Note: the PDK is modified. The flow below ran on ASAP7 with modified .lib files, in which the cells' delays, pin capacitances and power were randomly rescaled. The results are therefore not those of the original ASAP7. The other PDK files (.lef, .gds, wire RC) are unchanged.

<file path="src/rtl/piso_serializer_pkg.sv">
// Shared types and elaboration helpers for the PISO serializer slice.
//   state_e : FSM states (PAR is only reachable when PISO_PARITY_EN is defined)
//   order_e : per-word shift order latched at load
//   beats_f : beats per word (P_WIDTH / LANES)
//   cnt_w_f : beat counter width, max(1, clog2(beats))
package piso_serializer_pkg;

  typedef enum logic [1:0] {
    IDLE  = 2'd0,
    SHIFT = 2'd1,
    PAR   = 2'd2
  } state_e;

  typedef enum logic {
    ORDER_LSB = 1'b0,
    ORDER_MSB = 1'b1
  } order_e;

  function automatic int unsigned beats_f(input int unsigned p_width, input int unsigned lanes);
    return p_width / lanes;
  endfunction

  function automatic int unsigned cnt_w_f(input int unsigned p_width, input int unsigned lanes);
    int unsigned b;
    b = p_width / lanes;
    return (b <= 1) ? 1 : $clog2(b);
  endfunction

endpackage

</file>
<file path="src/rtl/piso_serializer_if.sv">
// Handshake bundle for the PISO serializer.
//   Parallel side : p_valid, p_ready, p_data, msb_first
//   Serial side   : s_fill, s_valid, s_ready, s_out, s_last
//   slave  modport: the serializer itself
//   master modport: the agent driving words in and consuming beats
interface piso_serializer_if #(
  parameter int unsigned P_WIDTH = 8,
  parameter int unsigned LANES   = 1
);
  logic               p_valid;
  logic               p_ready;
  logic [P_WIDTH-1:0] p_data;
  logic               msb_first;
  logic [LANES-1:0]   s_fill;
  logic               s_valid;
  logic               s_ready;
  logic [LANES-1:0]   s_out;
  logic               s_last;

  modport slave (
    input  p_valid, p_data, msb_first, s_fill, s_ready,
    output p_ready, s_valid, s_out, s_last
  );

  modport master (
    output p_valid, p_data, msb_first, s_fill, s_ready,
    input  p_ready, s_valid, s_out, s_last
  );
endinterface

</file>
<file path="src/rtl/piso_serializer_beat_counter.sv">
// piso_beat_counter: loadable down-counter with enable and terminal-count flag.
//   clk, rst  : clock, asynchronous active-low reset (count -> 0)
//   load      : load load_val (has priority over en)
//   en        : decrement by one
//   load_val  : value loaded on load
//   tc        : count is zero
module piso_beat_counter #(
  parameter int unsigned CNT_W = 3
) (
  input  logic             clk,
  input  logic             rst,
  input  logic             load,
  input  logic             en,
  input  logic [CNT_W-1:0] load_val,
  output logic             tc
);
  logic [CNT_W-1:0] count;

  always_ff @(posedge clk or negedge rst) begin
    if (!rst)      count <= '0;
    else if (load) count <= load_val;
    else if (en)   count <= count - CNT_W'(1);
  end

  assign tc = (count == '0);
endmodule

</file>
<file path="src/rtl/piso_serializer.sv">
// piso_serializer: parallel-in / serial-out converter with valid/ready on both sides.
// A P_WIDTH word is emitted as P_WIDTH/LANES beats of LANES bits, LSB- or MSB-first
// (order latched with the word). Supports zero-bubble reload and downstream stall.
//   clk          : rising-edge clock
//   rst          : asynchronous active-low reset
//   bus (slave)  : p_valid/p_ready/p_data/msb_first in, s_fill/s_ready in,
//                  s_valid/s_out/s_last out
// Optional feature: define PISO_PARITY_EN to append one even-parity beat per word.
module piso_serializer
  import piso_serializer_pkg::*;
#(
  parameter int unsigned P_WIDTH = 8,
  parameter int unsigned LANES   = 1
) (
  input  logic               clk,
  input  logic               rst,
  piso_serializer_if.slave   bus
);
  if (LANES == 0 || (P_WIDTH % LANES) != 0) begin : g_width_check
    $error("piso_serializer: P_WIDTH must be a non-zero multiple of LANES");
  end

  localparam int unsigned BEATS = beats_f(P_WIDTH, LANES);
  localparam int unsigned CNT_W = cnt_w_f(P_WIDTH, LANES);

  state_e             state_q, state_d;
  order_e             mode_q;
  logic [P_WIDTH-1:0] sr_q;
  logic [P_WIDTH-1:0] fill_ext;
  logic               tc;
  logic               load;
  logic               shift_en;
  logic               final_beat;
  logic               p_ready_i;
  logic               s_valid_i;
  logic               s_last_i;
  logic [LANES-1:0]   s_out_i;
`ifdef PISO_PARITY_EN
  logic               par_q;
`endif

  // Final beat of the word: the one whose consumption may overlap the next load.
`ifdef PISO_PARITY_EN
  assign final_beat = (state_q == PAR);
`else
  assign final_beat = (state_q == SHIFT) && tc;
`endif

  assign load     = bus.p_valid && p_ready_i;
  assign shift_en = (state_q == SHIFT) && bus.s_ready && !tc;
  assign fill_ext = P_WIDTH'(bus.s_fill);

  piso_beat_counter #(
    .CNT_W (CNT_W)
  ) u_beat_counter (
    .clk      (clk),
    .rst      (rst),
    .load     (load),
    .en       (shift_en),
    .load_val (CNT_W'(BEATS - 1)),
    .tc       (tc)
  );

  // State register
  always_ff @(posedge clk or negedge rst) begin
    if (!rst) state_q <= IDLE;
    else      state_q <= state_d;
  end

  // Shift datapath; shifts are expressed arithmetically so BEATS=1 needs no special slice.
  always_ff @(posedge clk or negedge rst) begin
    if (!rst) begin
      sr_q   <= '0;
      mode_q <= ORDER_LSB;
    end else if (load) begin
      sr_q   <= bus.p_data;
      mode_q <= order_e'(bus.msb_first);
    end else if (shift_en) begin
      if (mode_q == ORDER_MSB) sr_q <= (sr_q << LANES) | fill_ext;
      else                     sr_q <= (sr_q >> LANES) | (fill_ext << (P_WIDTH - LANES));
    end
  end

`ifdef PISO_PARITY_EN
  always_ff @(posedge clk or negedge rst) begin
    if (!rst)      par_q <= 1'b0;
    else if (load) par_q <= ^bus.p_data;
  end
`endif

  // Next-state logic; a load in SHIFT/PAR can only happen on the final beat.
  always_comb begin
    state_d = state_q;
    case (state_q)
      IDLE: begin
        if (load) state_d = SHIFT;
      end
      SHIFT: begin
        if (bus.s_ready && tc) begin
`ifdef PISO_PARITY_EN
          state_d = PAR;
`else
          state_d = load ? SHIFT : IDLE;
`endif
        end
      end
`ifdef PISO_PARITY_EN
      PAR: begin
        if (bus.s_ready) state_d = load ? SHIFT : IDLE;
      end
`endif
      default: state_d = IDLE;
    endcase
  end

  // Output logic; p_ready is gated by rst so it stays low throughout reset.
  always_comb begin
    p_ready_i = rst && ((state_q == IDLE) || (final_beat && bus.s_ready));
    s_valid_i = 1'b0;
    s_out_i   = '0;
    s_last_i  = final_beat;
    case (state_q)
      SHIFT: begin
        s_valid_i = 1'b1;
        s_out_i   = (mode_q == ORDER_MSB) ? sr_q[P_WIDTH-1 -: LANES] : sr_q[LANES-1:0];
      end
`ifdef PISO_PARITY_EN
      PAR: begin
        s_valid_i = 1'b1;
        s_out_i   = LANES'(par_q);
      end
`endif
      default: begin
        s_valid_i = 1'b0;
        s_out_i   = '0;
      end
    endcase
  end

  assign bus.p_ready = p_ready_i;
  assign bus.s_valid = s_valid_i;
  assign bus.s_out   = s_out_i;
  assign bus.s_last  = s_last_i;
endmodule

</file>
<file path="src/flat_wrapper.sv">
// flat-port wrapper written by rule: the top's interface ports become plain ports
module piso_serializer_flat import piso_serializer_pkg::*;
#(
  parameter int unsigned P_WIDTH = 8,
  parameter int unsigned LANES   = 1
)
  (clk, rst, bus_p_valid, bus_p_data, bus_msb_first, bus_s_fill, bus_s_ready, bus_p_ready, bus_s_valid, bus_s_out, bus_s_last);
  piso_serializer_if #(.P_WIDTH(P_WIDTH), .LANES(LANES)) bus_i ();
  input  logic clk;
  input  logic rst;
  input wire logic [$bits(bus_i.p_valid)-1:0] bus_p_valid;
  input wire logic [$bits(bus_i.p_data)-1:0] bus_p_data;
  input wire logic [$bits(bus_i.msb_first)-1:0] bus_msb_first;
  input wire logic [$bits(bus_i.s_fill)-1:0] bus_s_fill;
  input wire logic [$bits(bus_i.s_ready)-1:0] bus_s_ready;
  output wire logic [$bits(bus_i.p_ready)-1:0] bus_p_ready;
  output wire logic [$bits(bus_i.s_valid)-1:0] bus_s_valid;
  output wire logic [$bits(bus_i.s_out)-1:0] bus_s_out;
  output wire logic [$bits(bus_i.s_last)-1:0] bus_s_last;
  assign bus_i.p_valid = bus_p_valid;
  assign bus_i.p_data = bus_p_data;
  assign bus_i.msb_first = bus_msb_first;
  assign bus_i.s_fill = bus_s_fill;
  assign bus_i.s_ready = bus_s_ready;
  assign bus_p_ready = bus_i.p_ready;
  assign bus_s_valid = bus_i.s_valid;
  assign bus_s_out = bus_i.s_out;
  assign bus_s_last = bus_i.s_last;
  piso_serializer #(.P_WIDTH(P_WIDTH), .LANES(LANES)) u_core (.clk(clk), .rst(rst), .bus(bus_i));
endmodule
</file>
<file path="config.mk">
export PLATFORM = asap7
export DESIGN_NAME = piso_serializer_flat
export DESIGN_NICKNAME = d
export VERILOG_FILES = /design/src/rtl/piso_serializer_pkg.sv /design/src/rtl/piso_serializer_if.sv /design/src/rtl/piso_serializer_beat_counter.sv /design/src/rtl/piso_serializer.sv /design/src/flat_wrapper.sv
export SDC_FILE = /design/constraint.sdc
export NUM_CORES = 1
export LEC_CHECK = 0
export ABC_CLOCK_PERIOD_IN_PS = 298
export BUFFER_PORTS_ARGS = -buffer_cell BUFx2_ASAP7_75t_R
export CORE_ASPECT_RATIO = 0.75
export CORE_MARGIN = 1.2
export CORE_UTILIZATION = 49
export CORNER = TC
export CTS_CLUSTER_DIAMETER = 30
export DETAILED_ROUTE_END_ITERATION = 6
export GPL_ROUTABILITY_DRIVEN = 0
export PLACE_DENSITY = 0.84
export SETUP_SLACK_MARGIN = 2.0
export SYNTH_ARGS = -nofsm -noshare
export SYNTH_HDL_FRONTEND = slang
export SYNTH_SLANG_ARGS = --single-unit
export TC_NLDM_LIB_FILES = /design/modified/asap7sc7p5t_AO_RVT_TT_nldm_211120.lib /design/modified/asap7sc7p5t_INVBUF_RVT_TT_nldm_220122.lib /design/modified/asap7sc7p5t_OA_RVT_TT_nldm_211120.lib /design/modified/asap7sc7p5t_SIMPLE_RVT_TT_nldm_211120.lib /design/modified/asap7sc7p5t_SEQ_RVT_TT_nldm_220123.lib
</file>
<file path="constraint.sdc">
# times in ps, capacitances in fF
create_clock -name clk -period 298 [get_ports clk]
set_input_delay 14.9 -clock clk [delete_from_list [all_inputs] [get_ports clk]]
set_output_delay 14.9 -clock clk [all_outputs]
set_load 2 [all_outputs]
</file>
<file path="asap7_excerpts/config.mk">
# From asap7/config.mk (excerpt)
# A value set with ?= is a default, which the design's own settings replace.
export DONT_USE_CELLS          = *x1p*_ASAP7* *xp*_ASAP7*
export DONT_USE_CELLS          += SDF* ICG*
export MIN_ROUTING_LAYER       ?= M2
export MIN_CLK_ROUTING_LAYER   ?= M4
export MAX_ROUTING_LAYER       ?= M7
</file>
<file path="asap7_excerpts/tech.lef">
# From asap7/lef/asap7_tech_1x_201209.lef (excerpt)
LAYER M1
  TYPE ROUTING ;
  DIRECTION VERTICAL ;
  PITCH 0.036 ;
  WIDTH 0.018 ;
END M1
LAYER M2
  TYPE ROUTING ;
  DIRECTION HORIZONTAL ;
  WIDTH 0.018 ;
  PITCH 0.045 0.036 ;
END M2
LAYER M3
  TYPE ROUTING ;
  DIRECTION VERTICAL ;
  PITCH 0.036 ;
  WIDTH 0.018 ;
END M3
LAYER M4
  TYPE ROUTING ;
  DIRECTION HORIZONTAL ;
  PITCH 0.048 ;
  WIDTH 0.024 ;
END M4
LAYER M5
  TYPE ROUTING ;
  DIRECTION VERTICAL ;
  PITCH 0.048 ;
  WIDTH 0.024 ;
END M5
LAYER M6
  TYPE ROUTING ;
  DIRECTION HORIZONTAL ;
  PITCH 0.064 ;
  WIDTH 0.032 ;
END M6
LAYER M7
  TYPE ROUTING ;
  DIRECTION VERTICAL ;
  PITCH 0.064 ;
  WIDTH 0.032 ;
  TYPE ROUTING ;
  DIRECTION VERTICAL ;
END M7
# From asap7/lef/asap7sc7p5t_28_R_1x_220121a.lef (excerpt)
SITE asap7sc7p5t
  CLASS CORE ;
  SIZE 0.054 BY 0.270 ;
END asap7sc7p5t
</file>
<file path="asap7_excerpts/setRC.tcl">
# From asap7/setRC.tcl (excerpt)
# kohm/um and fF/um, for estimates until the routed wires are extracted.
set_layer_rc -layer M2 -resistance 4.62311E-02 -capacitance 1.84542E-01
set_layer_rc -layer M3 -resistance 3.63251E-02 -capacitance 1.53955E-01
set_layer_rc -layer M4 -resistance 2.03083E-02 -capacitance 1.89434E-01
set_layer_rc -layer M5 -resistance 1.93005E-02 -capacitance 1.71593E-01
set_layer_rc -layer M6 -resistance 1.18619E-02 -capacitance 1.76146E-01
set_layer_rc -layer M7 -resistance 1.25311E-02 -capacitance 1.47030E-01
set_wire_rc -signal -resistance 3.23151E-02 -capacitance 1.73323E-01
set_wire_rc -clock -resistance 5.13971E-02 -capacitance 1.44549E-01
</file>
<file path="asap7_excerpts/modified/cells.lib">
/* modified .lib (not the original values) */
/* Excerpt of the modified library that the flow read. Cells: for some kinds of gate, the type with
   the most instances after synthesis of run 1. Some cells of the worst setup path after synthesis
   of run 1 are included. Some of that path's arcs have their delay table, with only the index
   points near the path's slews and loads. Of an arc's conditions, only those that set its delay on
   the path are kept. Further tables are examples, with their first few index points only. All files
   have the units and conditions of the first. Everything else is left out. */
/* /design/modified/asap7sc7p5t_AO_RVT_TT_nldm_211120.lib (modified) */
library (asap7sc7p5t_AO_RVT_TT_nldm_211120) {
  delay_model : table_lookup;
  capacitive_load_unit (1,ff);
  leakage_power_unit : "1pW";
  time_unit : "1ps";
  voltage_unit : "1V";
  input_threshold_pct_fall : 50;
  input_threshold_pct_rise : 50;
  nom_voltage : 0.7;
  output_threshold_pct_fall : 50;
  output_threshold_pct_rise : 50;
  slew_lower_threshold_pct_fall : 10;
  slew_lower_threshold_pct_rise : 10;
  slew_upper_threshold_pct_fall : 90;
  slew_upper_threshold_pct_rise : 90;
  lu_table_template (delay_template_7x7_x1) {
    variable_1 : input_net_transition;
    variable_2 : total_output_net_capacitance;
  }
  cell (AO21x1_ASAP7_75t_R) {
    area : 0.08748;
    leakage_power () {
      value : 66.7332;
    }
    pin (Y) {
      direction : output;
      function : "(A1 * A2) + (B)";
      timing () {
        related_pin : "A1";
        timing_sense : positive_unate;
        timing_type : combinational;
        cell_rise (delay_template_7x7_x1) {
          index_1 ("5, 10, 20");
          index_2 ("0.72, 1.44, 2.88");
          values ( \
            "18.0065, 21.5407, 27.9627", \
            "19.203, 22.7355, 29.1516", \
            "21.4007, 24.937, 31.3662" \
          );
        }
      }
    }
    pin (A1) {
      direction : input;
      capacitance : 0.683911;
    }
    pin (A2) {
      direction : input;
      capacitance : 0.701125;
    }
    pin (B) {
      direction : input;
      capacitance : 0.702007;
    }
  }
}
/* /design/modified/asap7sc7p5t_INVBUF_RVT_TT_nldm_220122.lib (modified) */
library (asap7sc7p5t_INVBUF_RVT_TT_nldm_211120) {
  lu_table_template (delay_template_7x7_x1) {
    variable_1 : input_net_transition;
    variable_2 : total_output_net_capacitance;
  }
  cell (BUFx6f_ASAP7_75t_R) {
    area : 0.1458;
    leakage_power () {
      value : 245.563;
    }
    pin (Y) {
      direction : output;
      function : "A";
      timing () {
        related_pin : "A";
        timing_sense : positive_unate;
        timing_type : combinational;
        cell_rise (delay_template_7x7_x1) {
          index_1 ("5, 10, 20");
          index_2 ("2.88, 5.76, 11.52");
          values ( \
            "15.7171, 18.3081, 22.8583", \
            "17.5693, 20.1549, 24.7116", \
            "21.1063, 23.6815, 28.2192" \
          );
        }
      }
    }
    pin (A) {
      direction : input;
      capacitance : 1.40736;
    }
  }
  cell (INVx1_ASAP7_75t_R) {
    area : 0.04374;
    leakage_power () {
      value : 59.3442;
    }
    pin (Y) {
      direction : output;
      function : "!A";
    }
    pin (A) {
      direction : input;
      capacitance : 0.576533;
    }
  }
  cell (INVx6_ASAP7_75t_R) {
    area : 0.11664;
    pin (Y) {
      direction : output;
      function : "!A";
      timing () {
        related_pin : "A";
        timing_sense : negative_unate;
        timing_type : combinational;
        cell_rise (delay_template_7x7_x1) {
          index_1 ("80, 160, 320");
          index_2 ("5.76, 11.52");
          values ( \
            "31.9311, 43.7618", \
            "43.0076, 59.3811", \
            "58.4072, 81.0189" \
          );
        }
      }
    }
    pin (A) {
      direction : input;
      capacitance : 3.23867;
    }
  }
}
/* /design/modified/asap7sc7p5t_OA_RVT_TT_nldm_211120.lib (modified) */
library (asap7sc7p5t_OA_RVT_TT_nldm_211120) {
  lu_table_template (delay_template_7x7_x1) {
    variable_1 : input_net_transition;
    variable_2 : total_output_net_capacitance;
  }
  power_lut_template (power_template_7x7_x1) {
    variable_1 : input_transition_time;
    variable_2 : total_output_net_capacitance;
  }
  cell (OA211x2_ASAP7_75t_R) {
    area : 0.11664;
    leakage_power () {
      value : 118.834;
    }
    pin (Y) {
      direction : output;
      function : "(A1 * B * C) + (A2 * B * C)";
      timing () {
        related_pin : "B";
        timing_sense : positive_unate;
        timing_type : combinational;
        when : "(A1 * !A2 * C)";
        cell_rise (delay_template_7x7_x1) {
          index_1 ("20, 40");
          index_2 ("1.44, 2.88, 5.76");
          values ( \
            "51.9374, 58.9754, 70.7319", \
            "59.9678, 66.8761, 78.6996" \
          );
        }
      }
      internal_power () {
        related_pin : "C";
        when : "(!A1 * A2 * B)";
        rise_power (power_template_7x7_x1) {
          index_1 ("5, 10, 20");
          index_2 ("1.44, 2.88");
          values ( \
            "0.147785, 0.15264", \
            "0.146237, 0.151201", \
            "0.145135, 0.149718" \
          );
        }
      }
    }
    pin (A1) {
      direction : input;
      capacitance : 0.507616;
    }
    pin (A2) {
      direction : input;
      capacitance : 0.537584;
    }
    pin (B) {
      direction : input;
      capacitance : 0.409564;
    }
    pin (C) {
      direction : input;
      capacitance : 0.420632;
    }
  }
  cell (OA31x2_ASAP7_75t_R) {
    area : 0.2187;
    pin (Y) {
      direction : output;
      function : "(A1 * B1) + (A2 * B1) + (A3 * B1)";
      timing () {
        related_pin : "A3";
        timing_sense : positive_unate;
        timing_type : combinational;
        cell_rise (delay_template_7x7_x1) {
          index_1 ("10, 20, 40");
          index_2 ("1.44, 2.88");
          values ( \
            "44.9106, 51.5766", \
            "49.9734, 56.5735", \
            "59.7776, 66.4397" \
          );
        }
      }
    }
    pin (A1) {
      direction : input;
      capacitance : 0.917026;
    }
    pin (A2) {
      direction : input;
      capacitance : 0.92177;
    }
    pin (A3) {
      direction : input;
      capacitance : 1.10619;
    }
    pin (B1) {
      direction : input;
      capacitance : 0.521872;
    }
  }
}
/* /design/modified/asap7sc7p5t_SIMPLE_RVT_TT_nldm_211120.lib (modified) */
library (asap7sc7p5t_SIMPLE_RVT_TT_nldm_211120) {
  lu_table_template (delay_template_7x7_x1) {
    variable_1 : input_net_transition;
    variable_2 : total_output_net_capacitance;
  }
  power_lut_template (power_template_7x7_x1) {
    variable_1 : input_transition_time;
    variable_2 : total_output_net_capacitance;
  }
  cell (AND2x2_ASAP7_75t_R) {
    area : 0.08748;
    leakage_power () {
      value : 154.28;
    }
    pin (Y) {
      direction : output;
      function : "(A * B)";
    }
    pin (A) {
      direction : input;
      capacitance : 0.575158;
    }
    pin (B) {
      direction : input;
      capacitance : 0.626323;
    }
  }
  cell (AND3x2_ASAP7_75t_R) {
    area : 0.10206;
    pin (Y) {
      direction : output;
      function : "(A * B * C)";
      timing () {
        related_pin : "A";
        timing_sense : positive_unate;
        timing_type : combinational;
        cell_rise (delay_template_7x7_x1) {
          index_1 ("20, 40, 80");
          index_2 ("2.88, 5.76");
          values ( \
            "40.22, 48.2145", \
            "46.7221, 54.7301", \
            "56.4659, 64.6185" \
          );
        }
      }
    }
    pin (A) {
      direction : input;
      capacitance : 0.702645;
    }
    pin (B) {
      direction : input;
      capacitance : 0.655458;
    }
    pin (C) {
      direction : input;
      capacitance : 0.695096;
    }
  }
  cell (NAND2x1_ASAP7_75t_R) {
    area : 0.08748;
    leakage_power () {
      value : 90.3231;
    }
    pin (Y) {
      direction : output;
      function : "(!A) + (!B)";
      timing () {
        related_pin : "A";
        timing_sense : negative_unate;
        timing_type : combinational;
        cell_rise (delay_template_7x7_x1) {
          index_1 ("5, 10, 20");
          index_2 ("0.72, 1.44, 2.88");
          values ( \
            "11.5186, 14.8088, 21.2263", \
            "13.4227, 16.8209, 23.217", \
            "17.4833, 20.8175, 27.2928" \
          );
        }
      }
      internal_power () {
        related_pin : "B";
        rise_power (power_template_7x7_x1) {
          index_1 ("5, 10");
          index_2 ("0.72, 1.44, 2.88");
          values ( \
            "0.20359, 0.211688, 0.218248", \
            "0.19558, 0.201926, 0.209265" \
          );
        }
      }
    }
    pin (A) {
      direction : input;
      capacitance : 1.00008;
    }
    pin (B) {
      direction : input;
      capacitance : 1.00023;
    }
  }
  cell (NOR2x1_ASAP7_75t_R) {
    area : 0.08748;
    leakage_power () {
      value : 54.9821;
    }
    pin (Y) {
      direction : output;
      function : "(!A * !B)";
      timing () {
        related_pin : "A";
        timing_sense : negative_unate;
        timing_type : combinational;
        cell_rise (delay_template_7x7_x1) {
          index_1 ("5, 10");
          index_2 ("0.72, 1.44, 2.88");
          values ( \
            "10.8255, 14.098, 20.545", \
            "12.5793, 15.8777, 22.3581" \
          );
        }
      }
    }
    pin (A) {
      direction : input;
      capacitance : 0.981333;
    }
    pin (B) {
      direction : input;
      capacitance : 0.996836;
    }
  }
  cell (OR2x2_ASAP7_75t_R) {
    area : 0.08748;
    leakage_power () {
      value : 169.71;
    }
    pin (Y) {
      direction : output;
      function : "(A) + (B)";
      timing () {
        related_pin : "A";
        timing_sense : positive_unate;
        timing_type : combinational;
        cell_rise (delay_template_7x7_x1) {
          index_1 ("5, 10, 20");
          index_2 ("1.44, 2.88, 5.76");
          values ( \
            "20.3722, 24.0869, 30.7321", \
            "22.3147, 26.047, 32.6952", \
            "26.0224, 29.7065, 36.352" \
          );
        }
      }
    }
    pin (A) {
      direction : input;
      capacitance : 0.425642;
    }
    pin (B) {
      direction : input;
      capacitance : 0.437442;
    }
  }
  cell (TIEHIx1_ASAP7_75t_R) {
    area : 0.04374;
    leakage_power () {
      value : 0.675161;
    }
    pin (H) {
      direction : output;
      function : "1";
    }
  }
  cell (XNOR2x2_ASAP7_75t_R) {
    area : 0.16038;
    leakage_power () {
      value : 186.864;
    }
    pin (Y) {
      direction : output;
      function : "(A * B) + (!A * !B)";
      timing () {
        related_pin : "A";
        timing_sense : positive_unate;
        timing_type : combinational;
        when : "B";
        cell_rise (delay_template_7x7_x1) {
          index_1 ("5, 10, 20");
          index_2 ("1.44, 2.88, 5.76");
          values ( \
            "31.7286, 37.0833, 46.2789", \
            "33.4015, 38.7555, 47.953", \
            "36.6589, 41.9951, 51.1583" \
          );
        }
      }
    }
    pin (A) {
      direction : input;
      capacitance : 0.953202;
    }
    pin (B) {
      direction : input;
      capacitance : 0.921541;
    }
  }
}
/* /design/modified/asap7sc7p5t_SEQ_RVT_TT_nldm_220123.lib (modified) */
library (asap7sc7p5t_SEQ_RVT_TT_nldm_220123) {
  lu_table_template (delay_template_7x7) {
    variable_1 : input_net_transition;
    variable_2 : total_output_net_capacitance;
  }
  power_lut_template (passive_power_template_7x1) {
    variable_1 : input_transition_time;
  }
  cell (DFFASRHQNx1_ASAP7_75t_R) {
    area : 0.37908;
    leakage_power () {
      value : 199.103;
    }
    pin (QN) {
      direction : output;
      function : "IQN";
      timing () {
        related_pin : "CLK";
        timing_sense : non_unate;
        timing_type : rising_edge;
        cell_fall (delay_template_7x7) {
          index_1 ("5, 10");
          index_2 ("5.76, 11.52, 23.04");
          values ( \
            "113.71, 144.187, 198.862", \
            "116.148, 146.632, 201.301" \
          );
        }
      }
    }
    pin (CLK) {
      direction : input;
      capacitance : 0.435125;
      internal_power () {
        when : "(!D * !RESETN * !SETN * !QN)";
        rise_power (passive_power_template_7x1) {
          index_1 ("5, 10");
          values ( \
            "0.275024, 0.272031" \
          );
        }
      }
    }
    pin (D) {
      direction : input;
      capacitance : 0.527978;
    }
    pin (RESETN) {
      direction : input;
      capacitance : 0.695403;
    }
    pin (SETN) {
      direction : input;
      capacitance : 1.01468;
    }
    ff (IQN,IQNN) {
      clear : "!SETN";
      clocked_on : "CLK";
      next_state : "!D";
      preset : "!RESETN";
    }
  }
}
</file>
Results with the modified .lib:
---- Cells and area after synthesis of run 1, for the excerpt's cell types ----
cells by type
  cell type         number  area of all instances (um2)
  DFFASRHQNx1       13      4.928
  NAND2x1           9       0.787
  OA211x2           6       0.700
  NOR2x1            6       0.525
  INVx1             6       0.262
  AND2x2            5       0.437
  OR2x2             5       0.437
  AO21x1            4       0.350
  OA31x2            3       0.656
  BUFx6f            3       0.437
  XNOR2x2           1       0.160
  INVx6             1       0.117
  AND3x2            1       0.102
  TIEHIx1           1       0.044
  other types (13)  19      2.245
  all cells         83      12.189

---- Cell delays on the worst setup path before layout of run 1 ----
OpenSTA, ideal clock, no wires.
launch
  path type ............................... flip-flop to flip-flop
  clock arrival at the launching flip-flop .. 0.0 ps
arcs
  cell type    timing arc  edges         input transition (ps)  fanout  load (fF)  arc delay (ps)
  DFFASRHQNx1  CLK -> QN   rise -> fall  0.0                    6       7.50       120.5
  INVx6        A -> Y      fall -> rise  94.6                   4       3.77       29.6
  AND3x2       A -> Y      rise -> rise  35.0                   5       3.56       47.0
  OA211x2      B -> Y      rise -> rise  27.6                   1       1.11       53.4
  OA31x2       A3 -> Y     rise -> rise  22.4                   1       0.53       46.9
end of the path
  arrival ................................. 297.3 ps
  required time ........................... 262.3 ps
  path slack .............................. -35.0 ps

Results with the modified .lib:
==> run metrics, run 1 <==
initial core utilization=0.5308; run status=complete, but fails checks; Port Buffer Count=17; pwr dens=between 20000 and 25000 nW/um2; violated checks=setup timing; via count of the first global-routing pass=just over 1000; area of the die=54.82 um2; Reg clk slew, reported paths=between 20 and 30 ps; number of nets in the final layout=161; clock tree from TritonCTS=built; combinational family with the most area after synthesis=compound AO/OA/AOI/OAI gates; WP data arrival=350 ps; final standard cell utilization of the core=0.8006; horizontal extent of the die=between 8 and 9 um; Clock Tree Root=BUFx2_ASAP7_75t_R; crit-path max FO=5; final wirelength=340 um; Worst IR Drop VDD=between 0.01 and 0.015 V; uppermost routed layer=M5; count of mapped cells out of synthesis=83; required time at the worst-slack endpoint=321 ps; M4 wirelength from detailed routing=34 um; worst clock skew=~3.8 ps; xor and xnor fraction of the mapped netlist area=0.02632; residual DRC count=0; total via count in the routed design=around 1100; CP Cell Sequence=BUFx3, BUFx4f, NAND3x2, AND3x4, OA211x2, OA31x2; CP Launch Point=u_core.u_beat_counter.count[0]$_DFFE_PN0P_; final critical-path setup slack=-29.55 ps; mean instance size in the synthesized netlist=0.1469 um2; Worst Hold Slack=about 1.1 ps; synthesized area=12.19 um2; Hold Violations, Final=0; Worst setup SP type=flop; slew at the pin with the worst max-slew slack=just under 80 ps; router iterations before antenna repair=2; maximum clock path buffer count=2; area of the placeable core=22.96 um2; Warnings, synthesis=1; Largest delay share family, worst path=compound AO/OA/AOI/OAI gates; DRC marker count from the first detailed-route iteration=37; Max transition margin=0.7542; CTS Buf Count=3; total negative setup slack=-222.0 ps; Synth Register Bits=13; leakage power summed over all cells=11.08 nW; via-per-instance ratio=6.432; Overall Global Routing Usage=0.07505; Worst path max stage delay=88 ps; critical path class=flop to flop; post-synthesis sequential area ratio=0.4043; final total power=approximately 0.41 mW; proportion of layout cells with a drive suffix above 1=0.6164; max-slew violation count=0; share of synthesized cell area in and, or, nand and nor gates=0.2273; diode insertion count for antenna repair=0; Site Rows=15; Netlist cell types=27; cell count after placement=150; Fmax=3053 MHz; final setup vio count=12; endpoint class of the critical path=flop; Die H=6.719 um; buffering stage count on the worst path with inverters included=2; sum of overflow across all layers after global routing=0; fin crit share=1.099; number of top-level pins=18; kind of path behind the tightest hold check=primary input to flop; clock sink count=13; htree depth=1; hold wc startpoint=bus_p_data[7]; area added between synthesis and finish=50.84%; antenna-violating nets left=0; RSZ-0062 raised after global routing=yes; crit path max-delay cell type=DFFASRHQNx1_ASAP7_75t_R; maximum number of pins on one net before global-route repair=15; shortest period the worst path allows=327.6 ps; M2 wire length=about 120 um; clock insertion delay at the later pin of the skew report=47 ps; Post-Layout Cell Count=176; worst r2r src=u_core.u_beat_counter.count[0]$_DFFE_PN0P_; wire length on M3=170 um; global-route wire length before repair=501 um; adder-cell share of the synthesized area=0; Compound-Gate Fraction of Synth Area=0.2428; Wirelength per Cell=slightly below 2 um; maximum capacitance violations=0; DP HPWL=200.3 um
[synthesized netlist by cell type]
library cell | number | area share
DFFASRHQNx1_ASAP7_75t_R | 13 | 0.40
NAND2x1_ASAP7_75t_R | 9 | 0.065
INVx1_ASAP7_75t_R | 6 | 0.022
NOR2x1_ASAP7_75t_R | 6 | 0.043
OA211x2_ASAP7_75t_R | 6 | 0.057
AND2x2_ASAP7_75t_R | 5 | 0.036
OR2x2_ASAP7_75t_R | 5 | 0.036
AO21x1_ASAP7_75t_R | 4 | 0.029
BUFx6f_ASAP7_75t_R | 3 | 0.036
OA21x2_ASAP7_75t_R | 3 | 0.025
OA31x2_ASAP7_75t_R | 3 | 0.054
AND4x2_ASAP7_75t_R | 2 | 0.019
AO221x2_ASAP7_75t_R | 2 | 0.026
BUFx2_ASAP7_75t_R | 2 | 0.012
OAI21x1_ASAP7_75t_R | 2 | 0.019
AND3x1_ASAP7_75t_R | 1 | 0.0072
AND3x2_ASAP7_75t_R | 1 | 0.0084
AO221x1_ASAP7_75t_R | 1 | 0.012
AO22x1_ASAP7_75t_R | 1 | 0.011
AO32x1_ASAP7_75t_R | 1 | 0.0096
BUFx4f_ASAP7_75t_R | 1 | 0.0096
INVx4_ASAP7_75t_R | 1 | 0.0072
INVx6_ASAP7_75t_R | 1 | 0.0096
NAND3x1_ASAP7_75t_R | 1 | 0.013
TIEHIx1_ASAP7_75t_R | 1 | 0.0036
XNOR2x2_ASAP7_75t_R | 1 | 0.013
XOR2x2_ASAP7_75t_R | 1 | 0.013
[kinds of logic after synthesis]
logic type             Yosys count
AND/OR/NAND/NOR                 30
buffers and inverters           14
other                            1
AO/OA/AOI/OAI                   23
flip-flops                      13
XOR/XNOR                         2
[area by class of cell]
cell class,instances,area (um2)
tie,13,0.5686
tap,30,0.8748
clock inverter,1,0.04374
inverter,8,0.4666
fill,97,4.578
sequential,13,4.928
clock buffer,3,0.2187
multi-input combinational,56,6.561
timing repair buffer,52,4.724
[state kept, by name (all words and copies together), names as in the netlist]
name / flops
u_core.mode_q: 1
u_core.u_beat_counter.count: 3
u_core.sr_q: 8
u_core.state_q: 1
[worst paths after layout]
check | endpoint | slack (ps) | cells past startpoint
max in group asynchronous | u_core.sr_q[3]$_DFFE_PN0P_ | 270 | 4
worst max register to register | u_core.sr_q[6]$_DFFE_PN0P_ | -30 | 6
worst min-delay path | u_core.sr_q[7]$_DFFE_PN0P_ | 1 | 3
worst min register to register | u_core.sr_q[7]$_DFFE_PN0P_ | 101 | 2
min in group asynchronous | u_core.u_beat_counter.count[1]$_DFFE_PN0P_ | 3 | 4
worst max-delay path | u_core.sr_q[6]$_DFFE_PN0P_ | -30 | 6
[through the flow]
stage / setup slack (ps) / cell area [um2]
after global placement: -35.75 / 15.47
after global routing: -35.59 / 18.39
final: -29.55 / 18.39
after CTS: -28.43 / 17.82
after floorplan: -24.52 / 12.85
after detailed placement: -39.69 / 15.47
[tightest hold or removal path, stage by stage]
cell,delay [ps]
BUFx2_ASAP7_75t_R,17
AO22x2_ASAP7_75t_R,22
AO21x1_ASAP7_75t_R,19
[repair_timing]
action,4_1_cts,5_1_grt
pin swaps,8,9
gates cloned,1,0
setup buffers,11,3
hold buffers,6,1
setup endpoints to repair,12,14
endpoints found under the hold margin,17,1
resized for setup,10,3
[layer usage]
layer,track usage,vias to the layer above
M1,-,395
M2,0.1528,609
M3,0.1671,107
M4,0.02234,21
M5,0.02029,0
M6,0,0
M7,0,-
[layout by cell type, fill, tap and decap left out]
| master | netlist | routed |
|---|---|---|
| AO221x1_ASAP7_75t_R | 1 | 1 |
| OA31x2_ASAP7_75t_R | 3 | 3 |
| BUFx3_ASAP7_75t_R | 0 | 21 |
| AO22x2_ASAP7_75t_R | 0 | 1 |
| NAND3x2_ASAP7_75t_R | 0 | 1 |
| XOR2x2_ASAP7_75t_R | 1 | 1 |
| INVx4_ASAP7_75t_R | 1 | 1 |
| OAI21x1_ASAP7_75t_R | 2 | 2 |
| OA211x2_ASAP7_75t_R | 6 | 6 |
| NOR2x2_ASAP7_75t_R | 0 | 1 |
| OA21x2_ASAP7_75t_R | 3 | 3 |
| BUFx2_ASAP7_75t_R | 2 | 25 |
| AND3x4_ASAP7_75t_R | 0 | 2 |
| DFFASRHQNx1_ASAP7_75t_R | 13 | 13 |
| AO32x1_ASAP7_75t_R | 1 | 1 |
| AND4x2_ASAP7_75t_R | 2 | 2 |
| BUFx4f_ASAP7_75t_R | 1 | 1 |
| INVx6_ASAP7_75t_R | 1 | 1 |
| XNOR2x2_ASAP7_75t_R | 1 | 1 |
| OR2x2_ASAP7_75t_R | 5 | 5 |
| INVx1_ASAP7_75t_R | 6 | 7 |
| AND3x1_ASAP7_75t_R | 1 | 1 |
| NAND2x1_ASAP7_75t_R | 9 | 9 |
| BUFx6f_ASAP7_75t_R | 3 | 8 |
| TIEHIx1_ASAP7_75t_R | 1 | 13 |
| NOR2x1_ASAP7_75t_R | 6 | 5 |
| AO221x2_ASAP7_75t_R | 2 | 2 |
| AND2x2_ASAP7_75t_R | 5 | 5 |
| AO21x1_ASAP7_75t_R | 4 | 4 |
[power breakdown]
part           internal, mW  total, mW  leakage, nW  switching (mW)
sequential           0.0916      0.112         1.56          0.0206
combinational         0.148      0.271         9.37           0.123
clock                0.0109     0.0279        0.152          0.0170
total                 0.251      0.411         11.1           0.160
Power figures use the tool's default switching activity.
==> run 2, diff against run 1 <==
Settings changed: CORE_MARGIN 1.2 to unset.
Results with the modified .lib:
==> run metrics, run 2 (synthesis gave the netlist of run 1 again) <==
antenna-violating nets left=0 (unchanged); sum of overflow across all layers after global routing=0 (unchanged); WP data arrival=348 ps (-2 ps); Reg clk slew, reported paths=26 ps (about the same); M4 wirelength from detailed routing=35 um (+2.9%); clock tree from TritonCTS=built; CTS Buf Count=3 (unchanged); CP Cell Sequence=AND4x2, OA21x2, BUFx3, AO32x1, AO21x1; DP HPWL=195 um (-2.6%); max-slew violation count=0 (unchanged); M2 wire length=93 um (-21%); run status=complete, but fails checks; wire length on M3=126 um (-26%); leakage power summed over all cells=9.892 nW (-11%); final standard cell utilization of the core=0.7465 (-0.05409); clock sink count=13 (unchanged); maximum clock path buffer count=2 (unchanged); number of nets in the final layout=156 (-3.1%); Overall Global Routing Usage=0.07099 (-0.004056); worst clock skew=3.059 ps (-0.7132 ps); Worst Hold Slack=1.877 ps (+0.7853 ps); most common cell after layout, fill and taps aside=BUFx2_ASAP7_75t_R; crit path max-delay cell type=DFFASRHQNx1_ASAP7_75t_R; number of top-level pins=18 (unchanged); Worst IR Drop VDD=0.009159 V (-11%); Port Buffer Count=17 (unchanged); via count of the first global-routing pass=1016 (+0.20%); router iterations before antenna repair=2 (unchanged); most frequent cells in the layout=BUFx2_ASAP7_75t_R, BUFx3_ASAP7_75t_R, DFFASRHQNx1_ASAP7_75t_R, TIEHIx1_ASAP7_75t_R, NAND2x1_ASAP7_75t_R; area added between synthesis and finish=41.98%; Max transition margin=0.7668 (+0.01257); kind of path behind the tightest hold check=primary input to async pin; Die H=6.319 um (-6.0%); cell count after placement=150 (unchanged); fin crit share=1.087 (-0.01265); shortest period the worst path allows=323.8 ps (-3.770 ps); proportion of layout cells with a drive suffix above 1=0.5957 (-0.02069); final wirelength=265 um (-22%); Site Rows=15 (unchanged); Hold Violations, Final=0 (unchanged); Post-Layout Cell Count=171 (-2.8%); slew at the pin with the worst max-slew slack=74.63 ps (-4.023 ps); diode insertion count for antenna repair=0 (unchanged); required time at the worst-slack endpoint=322 ps (+2 ps); final setup vio count=10 (-2); horizontal extent of the die=7.759 um (-4.9%); initial core utilization=0.5258 (-0.005015); fin area=17.31 um2 (-5.9%); htree depth=1 (unchanged); Wirelength per Cell=1.550 um (-20%); cell area after placement=15.47 um2 (unchanged); maximum capacitance violations=0 (unchanged); pwr dens=21540 nW/um2 (-3.7%); Largest register FFs=8 (unchanged); biggest registers after layout=u_core.sr_q: 8 flops, u_core.u_beat_counter.count: 3 flops; crit-path max FO=7 (+2); Worst path max stage delay=102 ps (+14 ps); area of the die=49.03 um2 (-11%); residual DRC count=0 (unchanged); Setup Slack @ Placement=-28.75 ps (+10.94 ps); endpoint class of the critical path=flop; final total power=0.3728 mW (-9.3%); global-route wire length before repair=432 um (-14%); total via count in the routed design=1020 (-9.9%); area of the placeable core=23.18 um2 (+0.95%); clock insertion delay at the later pin of the skew report=46 ps (about the same); via-per-instance ratio=5.965 (-7.3%); Worst setup SP type=flop; violated checks=setup timing; critical path class=flop to flop; register name with the most flops=u_core.sr_q; final critical-path setup slack=-25.78 ps (+3.770 ps); RSZ-0062 raised after global routing=yes; Fmax=3088 MHz (+1.2%); DRC marker count from the first detailed-route iteration=11 (-70%); Clock Tree Root=BUFx2_ASAP7_75t_R; maximum number of pins on one net before global-route repair=15 (unchanged); Filler cells=101 (+4.1%); total negative setup slack=-183.4 ps (+38.58 ps)
[run 2: critical path, delay by kind of cell, from the launching register on]
family	cells	cell delay [ps]
AOI/OAI and AO/OA	3	109
buffers and inverters	1	34
DFF	1	102
and+or+nand+nor	1	55
[run 2: path summary, 6_finish.rpt]
check | slack [ps] | endpoint | cells after the start | startpoint
setup reg to reg | -26 | u_core.sr_q[3]$_DFFE_PN0P_ | 5 | u_core.u_beat_counter.count[1]$_DFFE_PN0P_
hold reg to reg | 103 | u_core.sr_q[7]$_DFFE_PN0P_ | 2 | u_core.sr_q[7]$_DFFE_PN0P_
min in group clk | 6 | u_core.sr_q[0]$_DFFE_PN0P_ | 3 | bus_p_data[0]
hold / removal | 2 | u_core.state_q[0]$_DFFE_PN0P_ | 4 | rst
max in group asynchronous | 273 | u_core.sr_q[2]$_DFFE_PN0P_ | 4 | rst
setup / recovery | -26 | u_core.sr_q[3]$_DFFE_PN0P_ | 5 | u_core.u_beat_counter.count[1]$_DFFE_PN0P_
[run 2: area by class of cell]
| class | instances | area (um2) | area share |
|---|---|---|---|
| clock buffers | 3 | 0.2187 | 0.01264 |
| clock inverters | 1 | 0.04374 | 0.002527 |
| inverters | 8 | 0.4666 | 0.02696 |
| multi-input cells | 55 | 6.226 | 0.3597 |
| flip-flops and latches | 13 | 4.928 | 0.2848 |
| well taps | 30 | 0.8748 | 0.05055 |
| tie cells | 13 | 0.5686 | 0.03286 |
| repair buffers | 48 | 3.980 | 0.2300 |
[run 2: metal layers]
layer | vias up | GRT usage | share of wire
M1 | 384 | - | -
M2 | 538 | 0.1664 | 0.35
M3 | 84 | 0.1286 | 0.48
M4 | 14 | 0.03282 | 0.13
M5 | 0 | 0.02338 | 0.034
M6 | 0 | 0 | 0
M7 | - | 0 | 0
[run 2: what timing repair did]
| action | in CTS | in global routing |
|---|---|---|
| gates cloned | 0 | 0 |
| hold buffers | 6 | 2 |
| endpoints found under the hold margin | 17 | 2 |
| endpoints found under the setup margin | 12 | 13 |
| pin swaps | 4 | 9 |
| setup buffers | 6 | 3 |
| resized for setup | 6 | 1 |
[run 2: power breakdown]
part           switching (mW)  internal, mW
clock                  0.0170        0.0109
sequential             0.0231        0.0916
combinational           0.103         0.128
==> run 3, diff against run 2 <==
Settings changed: PLACE_DENSITY 0.84 to 0.78.
Results with the modified .lib:
==> run metrics, run 3 (synthesis gave the netlist of run 1 again) <==
run status=complete, but fails checks; clock insertion delay at the later pin of the skew report=46 ps (about the same); Max transition margin=0.7756 (+0.008807); Worst path max stage delay=106 ps (+5 ps); initial core utilization=0.5258 (unchanged); Setup Slack @ Placement=-36.83 ps (-8.073 ps); horizontal extent of the die=7.759 um (unchanged); Filler cells=103 (+2.0%); area used by sequential logic in the layout=4.928 um2 (unchanged); via count of the first global-routing pass=978 (-3.7%); proportion of layout cells with a drive suffix above 1=0.6096 (+0.01384); switch share=0.3835 (+0.0009390); residual DRC count=0 (unchanged); maximum capacitance violations=0 (unchanged); net switching power=0.1499 mW (+5.1%); Largest delay share family, worst path=flip-flops; most common cell after layout, fill and taps aside=BUFx2_ASAP7_75t_R; via-per-instance ratio=5.966 (about the same); number of top-level pins=18 (unchanged); WP data arrival=347 ps (about the same); final critical-path setup slack=-29.17 ps (-3.391 ps); max-slew violation count=0 (unchanged); worst r2r src=u_core.u_beat_counter.count[2]$_DFFE_PN0P_; diode insertion count for antenna repair=0 (unchanged); crit-path max FO=5 (-2); CTS Buf Count=3 (unchanged); slew at the pin with the worst max-slew slack=71.81 ps (-2.818 ps); Wirelength per Cell=1.665 um (+7.4%); required time at the worst-slack endpoint=318 ps (-4 ps); maximum clock path buffer count=2 (unchanged); Worst IR Drop VDD=0.01162 V (+27%); register name with the most flops=u_core.sr_q; Fmax=3056 MHz (-1.0%); fin crit share=1.098 (+0.01138); wire length on M3=138 um (+9.5%); worst clock skew=3.857 ps (+0.7984 ps); Largest register FFs=8 (unchanged); final wirelength=293 um (+11%); antenna-violating nets left=0 (unchanged); global-route wire length before repair=470 um (+8.8%); RSZ-0062 raised after global routing=yes; internal power component=0.2409 mW (+4.6%); M2 wire length=106 um (+14%); combinational cell fraction of total power=0.634 (+0.016); leakage power summed over all cells=10.66 nW (+7.8%); Site Rows=15 (unchanged); critical path class=flop to flop; violated checks=setup timing; CP Cell Sequence=NAND3x1, AND3x4, OA211x2, OA31x2; number of nets in the final layout=161 (+3.2%); DP HPWL=191.1 um (-2.0%); Clock Tree Root=BUFx2_ASAP7_75t_R; Hold Violations, Final=0 (unchanged); area of the placeable core=23.18 um2 (unchanged); Die H=6.319 um (unchanged); total via count in the routed design=1050 (+2.9%); shortest period the worst path allows=327.2 ps (+3.391 ps); area added between synthesis and finish=47.13%; Reg clk slew, reported paths=26 ps (about the same); sum of overflow across all layers after global routing=0 (unchanged); Reg2Reg Setup Slack=-29 ps (-3 ps); Worst Hold Slack=3.348 ps (+1.470 ps); endpoint class of the critical path=flop; clock tree from TritonCTS=built; Port Buffer Count=17 (unchanged); htree depth=1 (unchanged); biggest registers after layout=u_core.sr_q: 8 flops, u_core.u_beat_counter.count: 3 flops; router iterations before antenna repair=2 (unchanged); pwr dens=21790 nW/um2 (+1.1%); area of the die=49.03 um2 (unchanged); buffering stage count on the worst path with inverters included=0 (-1); kind of path behind the tightest hold check=primary input to async pin; maximum number of pins on one net before global-route repair=15 (unchanged); crit path max-delay cell type=DFFASRHQNx1_ASAP7_75t_R; Overall Global Routing Usage=0.07769 (+0.006702); most frequent cells in the layout=BUFx2_ASAP7_75t_R, BUFx3_ASAP7_75t_R, DFFASRHQNx1_ASAP7_75t_R, TIEHIx1_ASAP7_75t_R, NAND2x1_ASAP7_75t_R; M4 wirelength from detailed routing=40 um (+14%); area of combinational cells with multiple inputs=6.328 um2 (+1.6%); relative contribution of the clock network to total power=0.070 (-0.005); DRC marker count from the first detailed-route iteration=33 (+22); R2R cell count=4 (-1); Worst setup SP type=flop; final setup vio count=14 (+4); clock sink count=13 (unchanged); sequential cell fraction of total power=0.296 (-0.012); terminus of the critical flop-to-flop path=u_core.sr_q[4]$_DFFE_PN0P_
==> run 3: area by class of cell <==
type | count | area share
multi-input combinational | 56 | 0.3528
tie | 13 | 0.03171
clock buffer | 3 | 0.01220
timing repair buffer | 52 | 0.2512
clock inverter | 1 | 0.002439
sequential | 13 | 0.2748
tap | 30 | 0.04878
inverter | 8 | 0.02602
==> run 3: worst min-delay path, delay by kind of cell <==
kind | cells | cell delay (ps)
buffers and inverters | 4 | 83
==> run 3: worst max-delay path by stage <==
stage                                       endpoint                                       start  cells past startpoint  slack (ps)
after floorplan           u_core.sr_q[6]$_DFFE_PN0P_               u_core.state_q[0]$_DFFE_PN0P_                      4         -25
after global placement    u_core.sr_q[2]$_DFFE_PN0P_  u_core.u_beat_counter.count[1]$_DFFE_PN0P_                      3         -29
after detailed placement  u_core.sr_q[6]$_DFFE_PN0P_  u_core.u_beat_counter.count[1]$_DFFE_PN0P_                      3         -37
after CTS                 u_core.sr_q[3]$_DFFE_PN0P_  u_core.u_beat_counter.count[0]$_DFFE_PN0P_                      5         -27
after global routing      u_core.sr_q[3]$_DFFE_PN0P_  u_core.u_beat_counter.count[0]$_DFFE_PN0P_                      5         -35
final                     u_core.sr_q[4]$_DFFE_PN0P_  u_core.u_beat_counter.count[2]$_DFFE_PN0P_                      4         -29
==> run 3: what timing repair did <==
action | 4_1_cts | 5_1_grt
hold endpoints to repair | 17 | 2
gates resized for setup | 8 | 3
gates cloned | 0 | 1
endpoints found under the setup margin | 12 | 14
setup buffers | 12 | 3
pin swaps | 8 | 9
hold buffers | 6 | 2
==> run 3: stage by stage <==
step	area, um2	setup TNS, ps	instances	utilization	total power [mW]
detailed placement	15.56	-276.2	151	0.6711	0.3150
finish	17.93	-237.8	176	0.7736	0.3907
floorplan	12.85	-153.2	95	-	0.2761
global route	17.93	-307.4	176	0.7736	0.4029
CTS	17.48	-209.3	172	0.7541	0.3785
global placement	15.56	-230.1	151	0.6711	0.3111
==> run 3: per-layer routing <==
layer	track usage	share of wire	vias up
M1	-	-	396
M2	0.1788	0.36	549
M3	0.1453	0.47	91
M4	0.03282	0.14	14
M5	0.02597	0.031	0
M6	0	0	0
M7	0	0	-
==> run 3: power by group through the flow <==
stage	logic (mW)	clock network (mW)	registers, mW
3_3_place_gp	0.193	0	0.118
4_1_cts	0.236	0.0275	0.115
3_5_place_dp	0.196	0	0.119
5_1_grt	0.256	0.0295	0.117
6_report	0.248	0.0274	0.116
2_1_floorplan	0.157	0	0.119
